### src/rtl/cla_pipe_adder.sv
// Pipelined carry-lookahead adder/subtractor with valid/ready handshake and global stall.
// Define CLA_PIPE_FLAGS_EN to build the registered ovf/zero flags; otherwise they read 0.
module cla_pipe_adder #(
  parameter int WIDTH  = 32,
  parameter int BLOCK  = 4,
  parameter int STAGES = 2
) (
  input  logic             clk,
  input  logic             rst,
  input  logic             in_valid,
  output logic             in_ready,
  input  logic [WIDTH-1:0] a,
  input  logic [WIDTH-1:0] b,
  input  logic             cin,
  input  logic             sub,
  output logic             out_valid,
  input  logic             out_ready,
  output logic [WIDTH-1:0] sum,
  output logic             cout,
  output logic             ovf,
  output logic             zero
);

  localparam int SW   = WIDTH / STAGES;
  localparam int NGRP = SW / BLOCK;

  if ((STAGES < 1) || (STAGES > 4) || ((WIDTH % (STAGES * BLOCK)) != 0)) begin : g_bad_params
    $error("cla_pipe_adder: WIDTH must be a multiple of STAGES*BLOCK and STAGES must be 1..4");
  end

  // Per-group lookahead: each carry is a flat sum of generate/propagate products
  // off the group carry-in; groups themselves ripple within the slice.
  function automatic logic [SW:0] cla_add(input logic [SW-1:0] x, input logic [SW-1:0] y,
                                          input logic ci);
    logic [SW-1:0] g;
    logic [SW-1:0] p;
    logic [SW:0]   c;
    logic          term;
    logic          prod;
    g    = x & y;
    p    = x ^ y;
    c    = '0;
    c[0] = ci;
    for (int grp = 0; grp < NGRP; grp++) begin
      for (int i = 1; i <= BLOCK; i++) begin
        term = c[grp*BLOCK];
        for (int m = 0; m < i; m++) term = term & p[grp*BLOCK+m];
        for (int m = 0; m < i; m++) begin
          prod = g[grp*BLOCK+m];
          for (int n = m + 1; n < i; n++) prod = prod & p[grp*BLOCK+n];
          term = term | prod;
        end
        c[grp*BLOCK+i] = term;
      end
    end
    return {c[SW], p ^ c[SW-1:0]};
  endfunction

  logic             stall;
  logic [WIDTH-1:0] b_eff;
  logic             c0;

  always_comb begin
    b_eff = sub ? ~b : b;
    c0    = sub ? 1'b1 : cin;
  end

  for (genvar k = 0; k < STAGES; k++) begin : g_stage
    localparam int AW = WIDTH - k * SW;
    logic [AW-1:0]       a_in;
    logic [AW-1:0]       b_in;
    logic                c_in;
    logic                v_in;
    logic [SW-1:0]       s_slice;
    logic [(k+1)*SW-1:0] s_d;
    logic [(k+1)*SW-1:0] s_q;
    logic                c_d;
    logic                c_q;
    logic                vld_d;
    logic                vld_q;

    // stage k input: ports for k=0, otherwise the previous stage registers
    if (k == 0) begin : g_head
      assign a_in = a;
      assign b_in = b_eff;
      assign c_in = c0;
      assign v_in = in_valid;
      assign s_d  = s_slice;
    end else begin : g_body
      assign a_in = g_stage[k-1].g_fwd.a_q;
      assign b_in = g_stage[k-1].g_fwd.b_q;
      assign c_in = g_stage[k-1].c_q;
      assign v_in = g_stage[k-1].vld_q;
      assign s_d  = {s_slice, g_stage[k-1].s_q};
    end

    always_comb begin
      {c_d, s_slice} = cla_add(a_in[SW-1:0], b_in[SW-1:0], c_in);
      vld_d          = v_in;
    end

    always_ff @(posedge clk or posedge rst) begin
      if (rst)         vld_q <= 1'b0;
      else if (!stall) vld_q <= vld_d;
    end

    always_ff @(posedge clk) begin
      if (!stall) begin
        s_q <= s_d;
        c_q <= c_d;
      end
    end

    // upper operand slices not yet consumed travel to the next stage
    if (k < STAGES - 1) begin : g_fwd
      logic [AW-SW-1:0] a_d;
      logic [AW-SW-1:0] a_q;
      logic [AW-SW-1:0] b_d;
      logic [AW-SW-1:0] b_q;
      always_comb begin
        a_d = a_in[AW-1:SW];
        b_d = b_in[AW-1:SW];
      end
      always_ff @(posedge clk) begin
        if (!stall) begin
          a_q <= a_d;
          b_q <= b_d;
        end
      end
    end

`ifdef CLA_PIPE_FLAGS_EN
    if (k == STAGES - 1) begin : g_tail
      logic ovf_d;
      logic ovf_q;
      logic zero_d;
      logic zero_q;
      always_comb begin
        ovf_d  = (a_in[AW-1] == b_in[AW-1]) & (s_d[WIDTH-1] != a_in[AW-1]);
        zero_d = (s_d == '0);
      end
      always_ff @(posedge clk) begin
        if (!stall) begin
          ovf_q  <= ovf_d;
          zero_q <= zero_d;
        end
      end
    end
`endif
  end

  // output stage: data is only meaningful while out_valid, so it reads 0 otherwise
  assign out_valid = g_stage[STAGES-1].vld_q;
  assign stall     = out_valid & ~out_ready;
  assign in_ready  = ~stall;
  assign sum       = out_valid ? g_stage[STAGES-1].s_q : '0;
  assign cout      = out_valid & g_stage[STAGES-1].c_q;
`ifdef CLA_PIPE_FLAGS_EN
  assign ovf       = out_valid & g_stage[STAGES-1].g_tail.ovf_q;
  assign zero      = out_valid & g_stage[STAGES-1].g_tail.zero_q;
`else
  assign ovf       = 1'b0;
  assign zero      = 1'b0;
`endif

endmodule

### config.mk
export PLATFORM = asap7
export DESIGN_NAME = cla_pipe_adder
export DESIGN_NICKNAME = d
export VERILOG_FILES = /design/src/rtl/cla_pipe_adder.sv
export SDC_FILE = /design/constraint.sdc
export NUM_CORES = 1
export LEC_CHECK = 0
export BUFFER_PORTS_ARGS = -buffer_cell BUFx2_ASAP7_75t_R
export CAP_MARGIN = 25
export CORE_ASPECT_RATIO = 0.6
export CORE_MARGIN = 1
export CORE_UTILIZATION = 35
export CORNER = TC
export DETAILED_ROUTE_END_ITERATION = 12
export GPL_TIMING_DRIVEN = 0
export PLACE_DENSITY = 0.6
export RECOVER_POWER = 50
export SYNTH_ARGS = -nofsm -noshare
export SYNTH_HDL_FRONTEND = slang
export SYNTH_SLANG_ARGS = --single-unit
export TNS_END_PERCENT = 20
### constraint.sdc
# times in ps, capacitances in fF
create_clock -name clk -period 1020 [get_ports clk]
set_input_delay 102 -clock clk [delete_from_list [all_inputs] [get_ports clk]]
set_output_delay 102 -clock clk [all_outputs]
set_load 0.5 [all_outputs]
**Yosys cells after proc, flatten, opt, wreduce, memory -nomap -nowiden**

Cells that the tools add are included.

- Muxes and demuxes: 3
- Bitwise gates (word level): 171

Operator list:

| operator | count |
|---|---|
| $and A1 B1 Y1 | 82 |
| $or A1 B1 Y1 | 80 |
| $mux W32 | 2 |
| $xor A16 B16 Y16 | 4 |
| $and A16 B16 Y16 | 2 |
| $not A32 Y32 | 1 |
| $not A1 Y1 | 2 |
| $mux W1 | 1 |

- Bits of input ports: 70
- Logic and storage cells: 182
- Flip-flop bits (word level): 84

**Logic depth before layout (Yosys ltp)**

Gate-level depths: netlist of run 1.

- Word-level depth: 35
- Depth in mapped cells: 35
- Gate-level depth less buffers: 33

**Least setup slack after synthesis of run 1**

Ideal clock, no wire load.

- Path type: in2reg
- Start: in sub
- End: reg g_stage[0].s_q[15]
- Setup time: 20.0 ps
- Path buffers: 3
- Stages on the path: 35
- Arrival time: 936.0 ps
- Setup slack: 63.9 ps
- Required time: 1000.0 ps
- Path through: BUFx6f > BUFx4f > BUFx3 > OR2x2 > FAx1 > INVx1 > FAx1 > INVx1 > FAx1 > INVx1 > FAx1 > INVx1 > FAx1 > INVx1 > FAx1 > INVx1 > FAx1 > INVx1 > FAx1 > INVx1 > FAx1 > INVx1 > FAx1 > INVx1 > FAx1 > INVx1 > FAx1 > INVx1 > AND3x1 > OR5x1 > OAI21x1 > FAx1 > INVx1 > FAx1 > AO21x1

- Longest elaborated chain between the ends: 33

Ends and longest elaborated chain:

| element | line | RTL |
|---|---|---|
| from (decl) | 15 | `input logic sub,` |
| $mux W32 | 64 | `b_eff = sub ? ~b : b;` |
| $xor A16 B16 Y16 | 41 | `p = x ^ y;` |
| $and A1 B1 Y1 (4 in series) | 47 | `for (int m = 0; m < i; m++) term = term & p[grp*BLOCK+m];` |
| $or A1 B1 Y1 (4 in series) | 51 | `term = term \| prod;` |
| $and A1 B1 Y1 (4 in series) | 47 |  |
| $or A1 B1 Y1 (4 in series) | 51 |  |
| $and A1 B1 Y1 (4 in series) | 47 |  |
| $or A1 B1 Y1 (4 in series) | 51 |  |
| $and A1 B1 Y1 (3 in series) | 47 |  |
| $or A1 B1 Y1 (3 in series) | 51 |  |
| $xor A16 B16 Y16 * | 56 | `return {c[SW], p ^ c[SW-1:0]};` |
| named net g_stage[0].s_d[15] | 75 | `logic [(k+1)*SW-1:0] s_d;` |
| to (signal assigned) | 109 | `s_q <= s_d;` |
| to (decl) | 76 | `logic [(k+1)*SW-1:0] s_q;` |

The timed path passes the listed nets; every way through them passes the cells marked *.
A chain may end at the register's enable or synchronous reset.

**Final worst setup path of run 1**

Same ends and word-level chain as after synthesis.

==> qor.csv, run 1 <==
metric;value;unit
status;completed;
DP HPWL;969.4;um
# IOs;107;
CORE AREA;177.3;um2
crit path launch type;input port;
Tcrit/Tclk final;0.9275;
Pre-antenna DRT Iters;3;
Worst R2R Path Depth;33;
Final ANT Viol Nets;0;
Synth cell types;28;
worst r2r src;g_stage[0].g_fwd.a_q[0]$_DFFE_PN_;
M4 Use GR;0.02958;
vias in the first global route;4218;
CP Max Fanout;10;
Min Hold Slack;33.96;ps
Mapped Area;63.03;um2
post-synthesis cell count;462;
unrepaired setup endpoints after global routing;false;
Fmax;1057;MHz
placed cell area;72.84;um2
Slew HR;0.7627;
largest net degree at the start of global routing;14;
switching share of total power;0.3107;
H-tree levels;3;
reg2reg end;g_stage[1].s_q[31]$_DFFE_PN_;
CTS tree;built;
Worst Tran Pin Value;75.93;ps
Internal;0.2430;mW
final max-slew violation count;0;
die outline width;19.32;um
first-pass GRT wire length;1.935;mm
hold buffers post-CTS;0;
crit end category;flip-flop;
Final Net Count;679;
fin area;73.94;um2
worst ir drop on vdd;0.9260;mV
Static Leak;56.81;nW
Seq. cell area;24.67;um2
post-synthesis sequential area ratio;0.3914;
CP most frequent cell;FAx1;
drt wl/cell;1.822;um
fraction of power consumed by sequential logic;0.458;
share of cells above drive strength 1;0.4683;
Die ar.;239.5;um2
Final setup violation count;0;
final wirelength;1.201;mm
CP arrival;997;ps
Worst EP required;1070;ps
crit path time final;946.0;ps
Final Util;0.4170;
area of the multi-input gates;32.11;um2
clock skew;4.611;ps
Ys Warns;1;
Via density;5.882;
Clk pwr share;0.191;
post_cts resized;0;
worst min-delay path class;input port to async pin;
Psw;0.1095;mW
grt peak-use layer;M2;
final cell count without fillers;659;
Initial Util;0.3555;
Num Clock Sinks;84;
count of state elements after synthesis;84;
fillers;895;
crit-path max cell delay;50;ps
DRC viols;0;
pwr dens;4768;mW/mm2
Fin. Hold Viols;0;
Max-cap violations;0;
M2 Track Usage GR;0.1534;
Setup WS pre-CTS;-9.294;ps
Chip Height;12.39;um
placed cells;643;
Overall Global Routing Usage;0.06471;
Worst-path clk slew;24;ps
Area growth, synth to finish;17.30;%
Clock Latency Late Sink;65;ps
via count;3876;
root buf cell;BUFx4;
Iter 0 DRT Violations;58;
slack of the critical path;73.98;ps
PortBufs;103;
Post-Syn Area per Cell;0.1364;um2
Slowest-stage cell, CP;OR5x1;
clk buf depth;2;
combinational fraction of design power;0.350;
cts bufs inserted;9;
register-to-register setup slack;255;ps
GR Util M3;0.1168;
Placer Congestion;0.5256;
Post-CTS Setup Inserts;0;
number of diodes;0;
Crit Path Class;input port to flip-flop;
GRT overflow;0;
site row count;38;
cell type report:
class,instances,share of cell area
buffer,27,0.03017
clock buffer,14,0.02465
clock inverter,2,0.001972
inverter,70,0.04141
multi-input combinational,279,0.4342
sequential,84,0.3337
tap,76,0.02997
tie,4,0.002366
timing repair buffer,103,0.1016
critical path, delay by kind of cell:
| family | cells | cell delay, ps |
|---|---|---|
| AOI/OAI and AO/OA | 2 | 36 |
| adders and majority gates | 14 | 389 |
| buffers and inverters | 16 | 350 |
| and+or+nand+nor | 3 | 110 |
Yosys cell counts, drive strengths merged:
cell type,instances,share of area
AND3,4,0.0056
OR5,1,0.0019
XNOR2,5,0.013
OA21,2,0.0032
OA211,2,0.0037
OR2,1,0.0014
DFFASRHQN,2,0.012
TIEHI,1,0.00069
AO21,38,0.055
AND2,78,0.11
OAI21,1,0.0019
DFFHQN,82,0.38
XOR2,29,0.074
FA,31,0.10
AOI21,45,0.083
INV,70,0.049
NAND2,1,0.0014
NOR2,39,0.055
TIELO,1,0.00069
BUF,27,0.048
OR3,2,0.0028
per-stage QoR:
step	setup TNS [ps]	total power [mW]
2_1_floorplan	0	0.2623
3_3_place_gp	0	0.2927
3_5_place_dp	-9.294	0.2942
4_1_cts	0	0.3588
5_1_grt	0	0.3670
6_report	0	0.3525
cell families (layout without fill, tap and decap cells):
group | Yosys count | count (layout) | share of synthesized area
buffers and inverters | 97 | 216 | 0.09692
and+or+nand+nor | 126 | 126 | 0.1763
AOI/OAI and AO/OA | 88 | 88 | 0.1471
other | 2 | 4 | 0.001388
xor gates and xnor gates | 34 | 34 | 0.08651
DFF | 84 | 84 | 0.3914
adders and majority gates | 31 | 31 | 0.1004
cell usage in the layout (no fill, tap or decap), drive strengths merged, types with 4 or more instances in the layout:
| master | count |
|---|---|
| XNOR2 | 5 |
| INV | 72 |
| FA | 31 |
| XOR2 | 29 |
| AOI21 | 45 |
| AND3 | 4 |
| NOR2 | 39 |
| BUF | 144 |
| DFFHQN | 82 |
| AND2 | 78 |
| AO21 | 38 |
state kept, by name (all words and copies together), names as in the netlist:
name and flops:
g_stage.c_q 2, g_stage.g_fwd.a_q 16, g_stage.g_fwd.b_q 16, g_stage.s_q 48
g_stage.vld_q 1, out_valid 1
power by group through the flow:
stage | Clock, mW | Sequential (mW) | Combinational [mW]
2_1_floorplan | 0 | 0.164 | 0.0980
3_3_place_gp | 0 | 0.166 | 0.127
3_5_place_dp | 0 | 0.166 | 0.128
4_1_cts | 0.0684 | 0.162 | 0.128
5_1_grt | 0.0716 | 0.164 | 0.132
6_report | 0.0674 | 0.162 | 0.124
worst max-delay path by stage:
stage,startpoint,end,cells after the start
after floorplan,sub,g_stage[0].s_q[15]$_DFFE_PN_,35
after global placement,sub,g_stage[0].s_q[15]$_DFFE_PN_,35
after detailed placement,sub,g_stage[0].s_q[15]$_DFFE_PN_,35
after CTS,sub,g_stage[0].s_q[15]$_DFFE_PN_,35
after global routing,sub,g_stage[0].s_q[15]$_DFFE_PN_,35
final,sub,g_stage[0].s_q[15]$_DFFE_PN_,35
layer usage:
metal | part of all wire | routed length [um] | up-vias
M1 | - | - | 1557
M2 | 0.45 | 542 | 2048
M3 | 0.42 | 502 | 207
M4 | 0.087 | 104 | 64
M5 | 0.042 | 51 | 0
M6 | 0 | 0 | 0
M7 | 0 | 0 | -
Note: power is estimated with default switching activity, not from simulation.
==> inputs of run 2 (changes only) <==
--- a/config.mk
+++ b/config.mk
@@ -11,6 +11,7 @@
 export CORE_MARGIN = 1
 export CORE_UTILIZATION = 35
 export CORNER = TC
+export CTS_BUF_LIST = BUFx8_ASAP7_75t_R
 export DETAILED_ROUTE_END_ITERATION = 12
 export GPL_TIMING_DRIVEN = 0
 export PLACE_DENSITY = 0.6
==> run 2 against run 1 <==
Clock power is 3% higher. Non-clock buffer count stayed put. Utilization increased by 0.099 points. Global-route usage hardly changed. Die area unchanged. Count of clock-buffer cells in the layout down 4. Critical path depth is the same. Critical endpoint unchanged. Hold slack gained 12 ps.
==> qor.csv, run 2 (synthesized netlist as in run 1, its figures left out) <==
metric;value;unit;change
status;completed;;unchanged
CP startpoint;sub;;unchanged
via count;3852;;was 3,876
Slew HR;0.7627;;about the same
CP arrival;998;ps;was 997 ps
worst r2r src;g_stage[0].g_fwd.a_q[0]$_DFFE_PN_;;unchanged
root buf cell;BUFx8;;was BUFx4
placed cell area;72.84;um2;unchanged
CP most frequent cell;FAx1;;unchanged
worst ir drop on vdd;0.9524;mV;was 0.9260 mV
CTS tree;built;;unchanged
Chip Height;12.39;um;unchanged
Pre-antenna DRT Iters;3;;unchanged
vias in the first global route;4225;;was 4,218
site row count;38;;unchanged
cts bufs inserted;9;;unchanged
Crit path buffers/inverters;16;;unchanged
crit end category;flip-flop;;unchanged
Top reg by flops;g_stage.s_q;;unchanged
most frequent cells in the layout;BUFx2 (123), DFFHQNx1 (82), AND2x2 (78);;was BUFx2 (126), DFFHQNx1 (82), AND2x2 (78)
pwr dens;4796;mW/mm2;was 4768 mW/mm2
final max-slew violation count;0;;unchanged
DP HPWL;969.4;um;unchanged
top flop regs;g_stage.s_q: 48 flops, g_stage.g_fwd.a_q: 16 flops, g_stage.g_fwd.b_q: 16 flops;;unchanged
final wirelength;1.195;mm;was 1.201 mm
Placer Congestion;0.5256;;unchanged
largest net degree at the start of global routing;14;;unchanged
number of diodes;0;;unchanged
H-tree levels;3;;unchanged
fin area;74.11;um2;was 73.94 um2
unrepaired setup endpoints after global routing;false;;unchanged
Worst Tran Pin Value;75.95;ps;was 75.93 ps
crit path launch type;input port;;unchanged
DRC viols;0;;unchanged
GRT overflow;0;;unchanged
total power;0.3554;mW;was 0.3525 mW
Worst EP required;1061;ps;was 1070 ps
# IOs;107;;unchanged
Num Clock Sinks;84;;unchanged
Area growth, synth to finish;17.58;%;was 17.30%
worst min-delay path class;input port to async pin;;unchanged
Final Net Count;679;;unchanged
Final setup violation count;0;;unchanged
Fmax;1045;MHz;was 1057 MHz
clk buf depth;2;;unchanged
Worst-path clk slew;16;ps;was 24 ps
Initial Util;0.3555;;unchanged
Iter 0 DRT Violations;58;;unchanged
Via density;5.845;;was 5.882
crit-path max cell delay;50;ps;about the same
Crit Path Class;input port to flip-flop;;unchanged
slack of the critical path;62.93;ps;was 73.98 ps
Final Util;0.4180;;was 0.4170
die outline width;19.32;um;unchanged
Slowest-stage cell, CP;OR5x1;;unchanged
Post-CTS Setup Inserts;0;;unchanged
Static Leak;57.07;nW;was 56.81 nW
Clock Latency Late Sink;55;ps;was 65 ps
crit path time final;957.1;ps;was 946.0 ps
Max-cap violations;0;;unchanged
PortBufs;103;;unchanged
Tcrit/Tclk final;0.9383;;was 0.9275
Setup WS pre-CTS;-9.294;ps;unchanged
CP Max Fanout;10;;unchanged
Overall Global Routing Usage;0.06471;;about the same
post_cts resized;0;;unchanged
hold buffers post-CTS;0;;unchanged
first-pass GRT wire length;1.936;mm;was 1.935 mm
CORE AREA;177.3;um2;unchanged
share of cells above drive strength 1;0.4648;;was 0.4683
top cell family by delay on the critical path;adder cells;;unchanged
Final ANT Viol Nets;0;;unchanged
Die ar.;239.5;um2;unchanged
most common cell after layout, fill and taps aside;BUFx2;;unchanged
drt wl/cell;1.813;um;was 1.822 um
clock skew;3.509;ps;was 4.611 ps
Fin. Hold Viols;0;;unchanged
max FFs per register;48;;unchanged
run 2: cell types whose count changed in the layout (fill, tap and decap cells not counted), moves of 2 or more:
cell	change
BUFx2	-3
INVx1	+2
BUFx8	+10
BUFx4	-9
run 2: report_power, final:
group	internal, mW	leakage (nW)	switching [mW]	total (mW)
clock network	0.0351	2.75	0.0343	0.0693
logic	0.0640	35.2	0.0595	0.124
registers	0.146	19.2	0.0168	0.162
total	0.245	57.1	0.111	0.355
run 2: worst register-to-register path: cells and delay by family (launching register included):
kind	cells	stage delay, ps
buf+inv	16	280
flops	1	50
compound gates	1	16
fa+ha+maj	16	403
run 2: through the flow:
| step | instances | hold WS [ps] | setup TNS (ps) |
|---|---|---|---|
| detailed placement | 643 | 51.75 | -9.294 |
| global placement | 643 | 51.50 | 0 |
| global route | 659 | 43.79 | 0 |
| floorplan | 464 | 50.67 | 0 |
| CTS | 659 | 44.94 | 0 |
| finish | 659 | 46.32 | 0 |
run 2: final cells by class:
cell class,count,area (um2)
buffer,27,2.245
clock buffer,10,1.750
clock inverter,6,0.3791
fill,896,103.2
inverter,70,3.062
multi-input combinational,279,32.11
sequential,84,24.67
tap,76,2.216
tie,4,0.1750
timing repair buffer,103,7.509
run 2: path summary, 6_finish.rpt:
check | slack [ps] | endpoint | depth (start not counted)
max in group asynchronous | 959 | g_stage[0].vld_q$_DFFE_PP0N_ | 2
min in group clk | 48 | g_stage[1].s_q[0]$_DFFE_PN_ | 1
hold / removal | 46 | g_stage[0].vld_q$_DFFE_PP0N_ | 2
setup reg to reg | 258 | g_stage[1].s_q[31]$_DFFE_PN_ | 33
setup / recovery | 63 | g_stage[0].s_q[15]$_DFFE_PN_ | 35
hold reg to reg | 48 | g_stage[1].s_q[0]$_DFFE_PN_ | 1
run 2: per-layer routing:
metal,up-vias,track usage,wire (um)
M1,1557,-,-
M2,2037,0.1532,538
M3,195,0.1169,503
M4,63,0.02958,103
M5,0,0.01983,50
M6,0,0,0
M7,-,0,0
